File: src/rtl/cmp_tracker.sv
// Registered a/b comparator with running max/min of accepted a values and a
// saturating count of equal pairs; a two-state FSM marks when tracking is live.
module cmp_tracker #(
    parameter int WIDTH     = 16,
    parameter int CNT_WIDTH = 8
) (
    input  logic                 clk,
    input  logic                 n_rst,
    input  logic                 clear,
    input  logic                 signed_mode,
    input  logic                 data_valid,
    input  logic [WIDTH-1:0]     a,
    input  logic [WIDTH-1:0]     b,
    output logic                 gt,
    output logic                 lt,
    output logic                 eq,
    output logic                 result_valid,
    output logic [WIDTH-1:0]     max_val,
    output logic [WIDTH-1:0]     min_val,
    output logic [CNT_WIDTH-1:0] eq_count,
    output logic                 eq_sat,
    output logic                 tracking
);

    typedef enum logic {IDLE, TRACK} state_t;

    localparam logic [CNT_WIDTH-1:0] MAX_CNT = {CNT_WIDTH{1'b1}};

    state_t state, state_nx;
    logic   accept;
    logic   trk_signed;

    function automatic logic above(input logic [WIDTH-1:0] x, input logic [WIDTH-1:0] y,
                                   input logic s);
        above = s ? ($signed(x) > $signed(y)) : (x > y);
    endfunction

    assign accept   = data_valid & ~clear;
    assign tracking = (state == TRACK);

    always_ff @(posedge clk or negedge n_rst) begin
        if (!n_rst) state <= IDLE;
        else        state <= state_nx;
    end

    always_comb begin
        state_nx = state;
        if (clear)           state_nx = IDLE;
        else if (data_valid) state_nx = TRACK;
    end

    // Compare flags use the live mode; they hold across clear.
    always_ff @(posedge clk or negedge n_rst) begin
        if (!n_rst) begin
            gt           <= 1'b0;
            lt           <= 1'b0;
            eq           <= 1'b0;
            result_valid <= 1'b0;
        end else begin
            result_valid <= accept;
            if (accept) begin
                gt <= above(a, b, signed_mode);
                lt <= above(b, a, signed_mode);
                eq <= (a == b);
            end
        end
    end

    // Max/min compare in the mode captured by the first sample after IDLE.
    always_ff @(posedge clk or negedge n_rst) begin
        if (!n_rst) begin
            max_val    <= '0;
            min_val    <= '0;
            trk_signed <= 1'b0;
        end else if (clear) begin
            max_val    <= '0;
            min_val    <= '0;
            trk_signed <= 1'b0;
        end else if (accept) begin
            if (state == IDLE) begin
                max_val    <= a;
                min_val    <= a;
                trk_signed <= signed_mode;
            end else begin
                if (above(a, max_val, trk_signed)) max_val <= a;
                if (above(min_val, a, trk_signed)) min_val <= a;
            end
        end
    end

    always_ff @(posedge clk or negedge n_rst) begin
        if (!n_rst) begin
            eq_count <= '0;
            eq_sat   <= 1'b0;
        end else if (clear) begin
            eq_count <= '0;
            eq_sat   <= 1'b0;
        end else if (accept && (a == b) && (eq_count != MAX_CNT)) begin
            eq_count <= eq_count + 1'b1;
            if (eq_count == MAX_CNT - 1'b1) eq_sat <= 1'b1;
        end
    end

endmodule

File: config.mk
export PLATFORM = ihp-sg13g2
export DESIGN_NAME = cmp_tracker
export DESIGN_NICKNAME = d
export VERILOG_FILES = /design/src/rtl/cmp_tracker.sv
export SDC_FILE = /design/constraint.sdc
export NUM_CORES = 1
export LEC_CHECK = 0
export BUFFER_PORTS_ARGS = -buffer_cell sg13g2_buf_2
export CAP_MARGIN = 20
export CORE_ASPECT_RATIO = 0.6
export CORE_UTILIZATION = 50
export DETAILED_ROUTE_END_ITERATION = 8
export HOLD_SLACK_MARGIN = 0.1
export PLACE_DENSITY = 0.73
export SETUP_SLACK_MARGIN = 0.05
export SLEW_MARGIN = 25
export SYNTH_ARGS = -nofsm -noshare
export SYNTH_HDL_FRONTEND = slang
export SYNTH_SLANG_ARGS = --single-unit
File: constraint.sdc
create_clock -name clk -period 1.8 [get_ports clk]
set_input_delay 0 -clock clk [delete_from_list [all_inputs] [get_ports clk]]
set_output_delay 0 -clock clk [all_outputs]
set_load 0.02 [all_outputs]
Yosys cells after proc, flatten, opt, wreduce, memory -nomap -nowiden:

Index checks and enable logic that the tools add are counted.

* bitwise gates (word level): 2
* order comparisons: 8
* div/mod/pow operators: 0
* $add $sub $neg: 1
* shifts and indexed selects: 0
* equal/unequal tests: 6
* multipliers: 0
* mux-type cells: 22
* reduce and logical (&&, ||, !) cells: 10

Operator list (number)
* 16-bit greater-than comparator: 8
* 16-bit two-way mux: 8
* 16-bit equality test: 1
* 8-bit two-way mux: 2
* 1-bit two-way mux: 12
* 8-bit by 1-bit adder with 8-bit output (second input constant): 1
* 8-bit equality test (second input constant): 1
* 8-bit inequality test (second input constant): 1
* 2-bit AND reduction: 4
* 2-bit nonzero test: 4
* 3-bit by 2-bit inequality test with 1-bit output (second input constant): 2
* 1-bit logical AND: 2
* 2-bit inequality test (second input constant): 1
* 1-bit bitwise AND: 1
* 1-bit inverter: 1

* ROM bits: 0
* word-level logic and storage cells: 59
* input port bits: 37
* output and inout port bits: 46
* bits in registers: 47
* memory bits (writable): 0
* memories kept: 0
* latch bits: 0

Longest topological paths before layout:

Gate-level depths: netlist of run 1.

* word-level depth: 6
* depth in mapped cells: 11
* gate-level depth less buffers: 8

Least setup slack after synthesis of run 1:

Ideal clock, no wire load.

* path type: reg2reg
* start point: register min_val[8]
* end point: register min_val[11]
* library setup time: 123 ps
* required time: 1677 ps
* stages on the path, launching flop included: 12
* path buffers: 3
* slack: 176 ps
* period minus slack after synthesis: 1624 ps
* arrival time: 1501 ps
* cell sequence: dfrbpq_1 buf_1 xnor2_1 nand4_1 nor4_1 o21ai_1 o21ai_1 o21ai_1 a21oi_1 buf_4 buf_4 mux2_1

* longest elaborated chain between the ends: 4
* elaborated cells on any way between the ends: 5
* classes of those cells: order compare: 2; eq/ne: 1; mux: 1; reduce/logical: 1

Ends and longest elaborated chain
* start, declared: RTL line 19 `output logic [WIDTH-1:0] min_val,`
* start signal, assigned: RTL line 73 `min_val <= '0;`
* start signal, assigned: RTL line 77 `min_val <= '0;`
* start signal, assigned: RTL line 82 `min_val <= a;`
* 16-bit greater-than comparator: RTL line 35 `above = s ? ($signed(x) > $signed(y)) : (x > y);`
* 1-bit two-way mux *: RTL line 35
* 3-bit by 2-bit inequality test with 1-bit output (no source line) *
* 2-bit AND reduction (no source line) *

Every way passes the cells marked *; elsewhere a longest branch is shown, timed or not.
A chain may end at the register's enable or synchronous reset.

Worst setup path after layout of run 1:

* start point: register min_val[11]
* end point: register min_val[9]

Same word-level chain as after synthesis.

==> results of run 1 <==
[cells by family (layout without fill, tap and decap cells)]
logic type,Yosys count,after routing
AOI/OAI and AO/OA,80,80
muxes,33,33
and+or+nand+nor,232,232
xor gates and xnor gates,35,35
buffers and inverters,61,165
DFF,47,47
[worst max-delay path by stage]
| stage | startpoint | to |
|---|---|---|
| after detailed placement | min_val[14] | min_val[1] |
| after CTS | min_val[14] | min_val[14] |
| final | min_val[11] | min_val[9] |
| after global placement | min_val[14] | min_val[3] |
| after global routing | min_val[9] | min_val[12] |
| after floorplan | min_val[8] | min_val[11] |
[what timing repair did]
action | 4_1_cts | 5_1_grt
setup buffers | 0 | 2
hold buffers | 4 | 0
resized for setup | 1 | 9
setup endpoints to repair | 2 | 32
pin swaps | 0 | 3
cloned | 0 | 0
hold endpoints to repair | 6 | 0
[through the flow]
step / instance area [um^2] / power, W
final: 7880 / 0.00291
after global routing: 7880 / 0.00304
after CTS: 7810 / 0.00290
after detailed placement: 7530 / 0.00227
after global placement: 7530 / 0.00225
after floorplan: 6880 / 0.00205
[Yosys cell counts (all sizes together)]
master | count | area [um^2]
nor2 | 48 | 352
xor2 | 15 | 218
mux2 | 33 | 601
or4 | 3 | 43.5
nor4 | 10 | 131
dfrbpq | 47 | 2300
a221oi | 19 | 276
or2 | 5 | 45.4
inv | 32 | 174
and2 | 7 | 63.5
and3 | 2 | 25.4
a21o | 2 | 25.4
o21ai | 33 | 299
nand2 | 28 | 203
xnor2 | 20 | 290
nand4 | 13 | 142
a22oi | 5 | 54.2
nor3 | 15 | 136
nand3b | 1 | 12.7
and4 | 4 | 58.1
nor2b | 27 | 245
or3 | 3 | 38.1
a21oi | 21 | 191
buf | 29 | 354
nand3 | 17 | 154
nand2b | 49 | 445
[final cells by class]
type / instances / area [um^2]
Clock buffer: 9 / 212
Clock inverter: 1 / 5.44
Fill cell: 736 / 5220
Inverter: 32 / 174
Multi-Input combinational cell: 380 / 4080
Sequential cell: 47 / 2300
Timing Repair Buffer: 123 / 1110
[per-layer routing]
layer   share of wire, %  track usage (%)  vias to the layer above
Metal1                 -                -                     1919
Metal2                44             20.7                     1718
Metal3                51             16.8                      123
Metal5                 0                0                        -
Metal4               4.1                0                        0
[worst max-delay path, delay by kind of cell, from the launching register on]
kind	cells	cell delay, ns
XOR/XNOR	1	0.12
buffers and inverters	1	0.17
AND/OR/NAND/NOR	2	0.39
flip-flops	1	0.24
multiplexers	1	0.17
AO/OA/AOI/OAI	4	0.38
[power groups by stage]
stage               clock network, W  registers [W]  logic, W
floorplan                          0        0.00163  0.000413
global placement                   0        0.00160  0.000646
detailed placement                 0        0.00161  0.000658
CTS                         0.000642        0.00160  0.000666
global route                0.000684        0.00161  0.000747
finish                      0.000631        0.00160  0.000679
[sequential cells by signal, indices dropped and copies added (netlist names)]
signal,count
eq_count,8
lt,1
eq,1
tracking,1
result_valid,1
min_val,16
max_val,16
trk_signed,1
gt,1
eq_sat,1
[cell usage in the layout, fill, tap and decap left out, drive strengths merged]
master,netlist,layout
dlygate4sd3,0,4
nand4,13,13
or3,3,3
a21o,2,2
nor4,10,10
inv,32,33
and2,7,7
dfrbpq,47,47
nand2,28,28
nor2b,27,27
mux2,33,33
nand2b,49,49
or2,5,5
xor2,15,15
nor3,15,15
a22oi,5,5
or4,3,3
and3,2,2
xnor2,20,20
a221oi,19,19
nand3,17,17
buf,29,128
nand3b,1,1
nor2,48,48
o21ai,33,33
and4,4,4
a21oi,21,21
==> summary.txt, run 1 <==
Slowest cell on crit path: dfrbpq_1
Io pins: 83
Crit path time final: 1.60 ns
Slew headroom: 89.0%
R2R Setup Slk: 0.20 ns
Die ar.: 23500 um^2
H-tree depth: 3
Total CTS buffers: 9
Cell Rows: 23
Initial Util: 52.5%
Total global routing overflow: 0
Die X: 186 um
CP cell instances: xnor2_1, nand4_1, nor4_2, o21ai_1, o21ai_1, o21ai_1, a21oi_1, buf_4, mux2_1
Largest net degree at the start of global routing: 9
CTS root buf: buf_8
Clock Skew: 0.00473 ns
Synth warnings: 1
Yosys reg bits: 47
Clk pin slew, worst setup/hold paths: 0.03 ns
Final Util: 60.1%
CTS tree: done
Gate power share: 23.3%
RSZ-0062 raised after global routing: true
Worst Hold Class: input port to register
Internal power: 0.00221 W
Max-Cap Viols: 0
Library cells used by synthesis: 33
Status: finished, final reports clean
Largest family of logic cells by synthesized area: simple AND/OR/NAND/NOR gates
Clk pwr share: 21.7%
Port Buffers: 82
Hold Path Sink: gt
Via count of the first global-routing pass: 3902
GRT Total Usage: 9.30%
Max Clk Rate: 0.626 GHz
Setup ws final: 0.202 ns
DR vias/cell: 6.35
Die Y-Extent: 126 um
DRC Markers: 0
1st-pass router iterations: 4
CP required: 1.86 ns
Dpl ws: 0.0506 ns
Switching Power: 0.000702 W
Clk Latency, worst-skew pair: 0.18 ns
Share of layout cells above drive strength 1: 18.2%
Cells on Worst Hold Path: 4
Pins over their fanout limit: 0
Simple-Gate Fraction of Synth Area: 30.4%
DR iter-0 viols: 286
Syn nets: 525
R2R cell count: 9
Hpwl dp: 13.2 mm
R2R Path End: min_val[9]
Most common cell on crit path: o21ai_1
Final nets: 630
Routed wl Metal3: 8.21 mm
Vias: 3760
Tcrit/Tclk final: 88.8%
Metal4 routed WL: 651 um
CTS max path bufs: 2
Synth Area per Inst: 14.1 um^2
Critical path peak fanout: 8
Leakage power: 365 nW
Tap cells: 0
Hold_sp: b[7]
Synth-to-Final Area Change: 14.6%
CP arrival: 1.65 ns
Sequential area share after synthesis: 33.5%
Placed Cells incl. Taps: 576
Worst VDD drop: 4320 uV
Setup Crit Path Kind: register to register
Final setup violation count: 0
Core Area: 13100 um^2
Post-synthesis compound-gate area fraction: 12.3%
Antenna cells: 0
Sequential Power Share: 55.0%
Switching share of total power: 24.1%
Setup crit end kind: register
Total Wirelength: 16.0 mm
Worst hold margin: 0.116 ns
Critical Path Max Stage Delay: 0.24 ns
Routed Antenna Nets: 0
Mapped Area: 6880 um^2
Slew Limit Fails: 0
Fraction of synthesized area in multiplexers: 8.73%
Pwr Density: 369 nW/um^2
Fin Setup TNS: 0 ns
Reg2reg start: min_val[11]
Clock Sinks: 47
Measured slew at the worst slew-check pin: 0.277 ns
Cells after Synth: 488
CP Launch Type: register
Wl on Metal2: 7.09 mm
Finished Layout Cells: 592
First-pass GRT wire length: 25.3 mm
GP Congestion: 0.496
Final Hold Viols: 0
Wirelength per Cell: 26.9 um
Post-synthesis xor/xnor area fraction: 7.39%
Initial antenna violation count: 0
Power figures use the tool's default switching activity.
==> run 2, diff against run 1 <==
--- a/config.mk
+++ b/config.mk
@@ -5,13 +5,13 @@
 export SDC_FILE = /design/constraint.sdc
 export NUM_CORES = 1
 export LEC_CHECK = 0
+export ABC_AREA = 1
 export BUFFER_PORTS_ARGS = -buffer_cell sg13g2_buf_2
 export CAP_MARGIN = 20
-export CORE_ASPECT_RATIO = 0.6
 export CORE_UTILIZATION = 50
 export DETAILED_ROUTE_END_ITERATION = 8
 export HOLD_SLACK_MARGIN = 0.1
-export PLACE_DENSITY = 0.73
+export PLACE_DENSITY = 0.74
 export SETUP_SLACK_MARGIN = 0.05
 export SLEW_MARGIN = 25
 export SYNTH_ARGS = -nofsm -noshare
==> run 2 against run 1 <==
Final area rose by 0.92%; synthesized cell count increased by 15%; first-iteration DRC count shrank 8.4%; final cell count rose by 16%; register-to-register slack got worse by 0.04 ns; combinational power down 11%; critical endpoint is now min_val[12]; largest cell class unchanged.
==> summary.txt, run 2 <==
Fillers: 755 (+2.6%)
Clock Skew: 0.00854 ns (+0.00380 ns)
Max Clk Rate: 0.610 GHz (-2.5%)
Final Hold Viols: 0 (unchanged)
Library cells used by synthesis: 30 (-9.1%)
Share of layout cells above drive strength 1: 25.2% (+7.0 points)
Clock Sinks: 47 (unchanged)
Fraction of synthesized area in multiplexers: 0% (-8.7 points)
Setup crit end kind: register
Final nets: 724 (+15%)
DR vias/cell: 5.81 (-8.6%)
Internal power: 0.00192 W (-13%)
Mapped Area: 6720 um^2 (-2.4%)
Pwr Density: 326 nW/um^2 (-12%)
Total CTS buffers: 9 (unchanged)
Routed Antenna Nets: 0 (unchanged)
GP Congestion: 0.533 (+7.4%)
Sequential Power Share: 60.0% (+5.0 points)
Dpl ws: 0.186 ns (+0.135 ns)
RSZ-0062 raised after global routing: false
Tcrit/Tclk final: 91.1% (+2.3 points)
Fin Setup TNS: 0 ns (unchanged)
Most used DFF post-synth: dfrbpq_1
DR iter-0 viols: 262 (-8.4%)
Gate power share: 23.3% (about the same)
Cell Rows: 30 (+30%)
Die X: 151 um (-19%)
Area contributors post-synth: dfrbpq_1 34%, nand2_1 15%, nor2_1 6.6%, nand3_1 6.5%, nand2_2 6.2%
Setup ws final: 0.161 ns (-0.0413 ns)
Synth warnings: 1 (unchanged)
CP arrival: 1.76 ns (+0.11 ns)
Wirelength per Cell: 22.9 um (-15%)
CTS tree: done
Most common cell after layout, fill and taps aside: nand2_1
Final setup violation count: 0 (unchanged)
Worst Hold Class: input port to register
Pins over their fanout limit: 0 (unchanged)
Clk Latency, worst-skew pair: 0.23 ns (+0.05 ns)
Clk pin slew, worst setup/hold paths: 0.05 ns (+0.02 ns)
Vias: 3984 (+6.0%)
Hpwl dp: 12.8 mm (-3.1%)
H-tree depth: 3 (unchanged)
Port Buffers: 82 (unchanged)
Initial Util: 51.4% (-1.1 points)
Total power: 0.00259 W (-11%)
DRC Markers: 0 (unchanged)
Slew headroom: 88.2% (-0.77 points)
CP Launch Type: register
Measured slew at the worst slew-check pin: 0.296 ns (+0.0194 ns)
Post-synth top area cell: dfrbpq_1
Max-Cap Viols: 0 (unchanged)
GRT Total Usage: 9.61% (+0.32 points)
Io pins: 83 (unchanged)
Crit path time final: 1.64 ns (+0.0413 ns)
Largest net degree at the start of global routing: 9 (unchanged)
Core Area: 13100 um^2 (-0.30%)
Simple-Gate Fraction of Synth Area: 44.9% (+14 points)
Antenna cells: 0 (unchanged)
Yosys reg bits: 47 (unchanged)
Critical path peak fanout: 8 (unchanged)
CTS max path bufs: 2 (unchanged)
Clk pwr share: 16.7% (-5.0 points)
Worst VDD drop: 4300 uV (-0.34%)
Initial antenna violation count: 0 (unchanged)
Post-synthesis compound-gate area fraction: 10.9% (-1.4 points)
R2R cell count: 15 (+6)
Switching Power: 0.000669 W (-4.7%)
Biggest regs: max_val x16, min_val x16, eq_count x8
Syn nets: 597 (+14%)
Cells after Synth: 560 (+15%)
Cells on Worst Hold Path: 5 (+1)
Synth-to-Final Area Change: 18.4%
Via count of the first global-routing pass: 4049 (+3.8%)
CP required: 1.92 ns (+0.06 ns)
Die Y-Extent: 151 um (+20%)
Most frequent cells in the layout: 141 x nand2_1, 85 x buf_2, 61 x nor2_1
Commonest cells post-synth: 141 x nand2_1, 61 x nor2_1, 50 x inv_1
Total Wirelength: 15.7 mm (-1.5%)
Status: finished, final reports clean
Die ar.: 22800 um^2 (-3.0%)
Sequential area share after synthesis: 34.3% (+0.82 points)
Switching share of total power: 25.8% (+1.7 points)
Tap cells: 0 (unchanged)
1st-pass router iterations: 5 (+1)
Leakage power: 356 nW (-2.4%)
Most frequent cell after synthesis: nand2_1
CTS root buf: buf_4
Slew Limit Fails: 0 (unchanged)
Top cell type's share of synthesized area: 34.3% (+0.82 points)
Setup Crit Path Kind: register to register
Total global routing overflow: 0 (unchanged)
Post-synthesis xor/xnor area fraction: 0.216% (-7.2 points)
Largest family of logic cells by synthesized area: simple AND/OR/NAND/NOR gates
Synth Area per Inst: 12.0 um^2 (-15%)
First-pass GRT wire length: 25.2 mm (-0.23%)
-- run 2: cell types whose count changed after synthesis, sizes merged, moves of 18 or more --
cell / previous run / this run
nand2b: 49 / 18
nor2: 48 / 72
inv: 32 / 69
nand2: 28 / 179
a221oi: 19 / 1
nand3: 17 / 48
buf: 29 / 9
xnor2: 20 / 0
mux2: 33 / 0
-- run 2: what timing repair did --
| action | 4_1_cts | 5_1_grt |
|---|---|---|
| endpoints found under the hold margin | 39 | 0 |
| gates resized for setup | 0 | 1 |
| endpoints found under the setup margin | 0 | 1 |
| setup buffers | 0 | 0 |
| hold buffers | 21 | 0 |
-- run 2: final cells by class --
class | count | area, um^2 | area share, %
clock inverter | 1 | 5.44 | 0.0684
timing repair buffer | 128 | 1280 | 16.1
inverter | 69 | 472 | 5.93
sequential | 47 | 2300 | 29.0
clock buffer | 9 | 131 | 1.64
multi-input combinational | 432 | 3760 | 47.3
-- run 2: worst max-delay path, stage by stage, from the launching register on --
cell and delay [ns]:
dfrbpq_1 0.26, inv_1 0.06, nand2_1 0.09, nand2_2 0.06, nor3_2 0.13, nand2_2 0.09, nor2_2 0.08, nand2_2 0.07
a21oi_2 0.07, nor2_1 0.05, nor2_2 0.06, nand2_2 0.07, nand2_2 0.04, buf_1 0.26, nand2_2 0.10, nand2_2 0.04
-- run 2: metal layers --
metal | part of all wire [%] | GRT usage [%] | wire length [um] | vias to the layer above
Metal4 | 4.2 | 0.142 | 653 | 0
Metal5 | 0 | 0 | 0 | -
Metal2 | 51 | 23.9 | 7950 | 1787
Metal1 | - | - | - | 2079
Metal3 | 45 | 15.4 | 7110 | 118
-- run 2: power groups by stage --
stage	registers, W	clock network [W]	logic [W]
after detailed placement	0.00157	0	0.000573
after CTS	0.00155	0.000443	0.000603
after global placement	0.00157	0	0.000566
after global routing	0.00156	0.000486	0.000667
after floorplan	0.00160	0	0.000328
final	0.00155	0.000432	0.000603
-- run 2: path summary, 6_finish.rpt --
| check | from | endpoint | slack, ns |
|---|---|---|---|
| min in group asynchronous | n_rst | max_val[0] | 0.37 |
| max in group asynchronous | n_rst | min_val[5] | 0.88 |
| max | min_val[14] | min_val[12] | 0.16 |
| max reg2reg | min_val[14] | min_val[12] | 0.16 |
| min reg2reg | eq | eq | 0.30 |
| min | b[15] | gt | 0.13 |
-- run 2: metrics by stage --
step                utilization (%)  instance area (um^2)  cells  hold WS, ns
floorplan                         -                  6720    560       0.0970
global placement               57.2                  7470    655        0.206
detailed placement             57.2                  7470    655        0.209
CTS                            60.9                  7950    686        0.110
global route                   60.9                  7950    686        0.131
finish                         60.9                  7950    686        0.127
-- run 2: cell families after synthesis --
family	after synthesis
AO/OA/AOI/OAI	75
XOR/XNOR	1
buffers and inverters	81
flip-flops	47
AND/OR/NAND/NOR	356
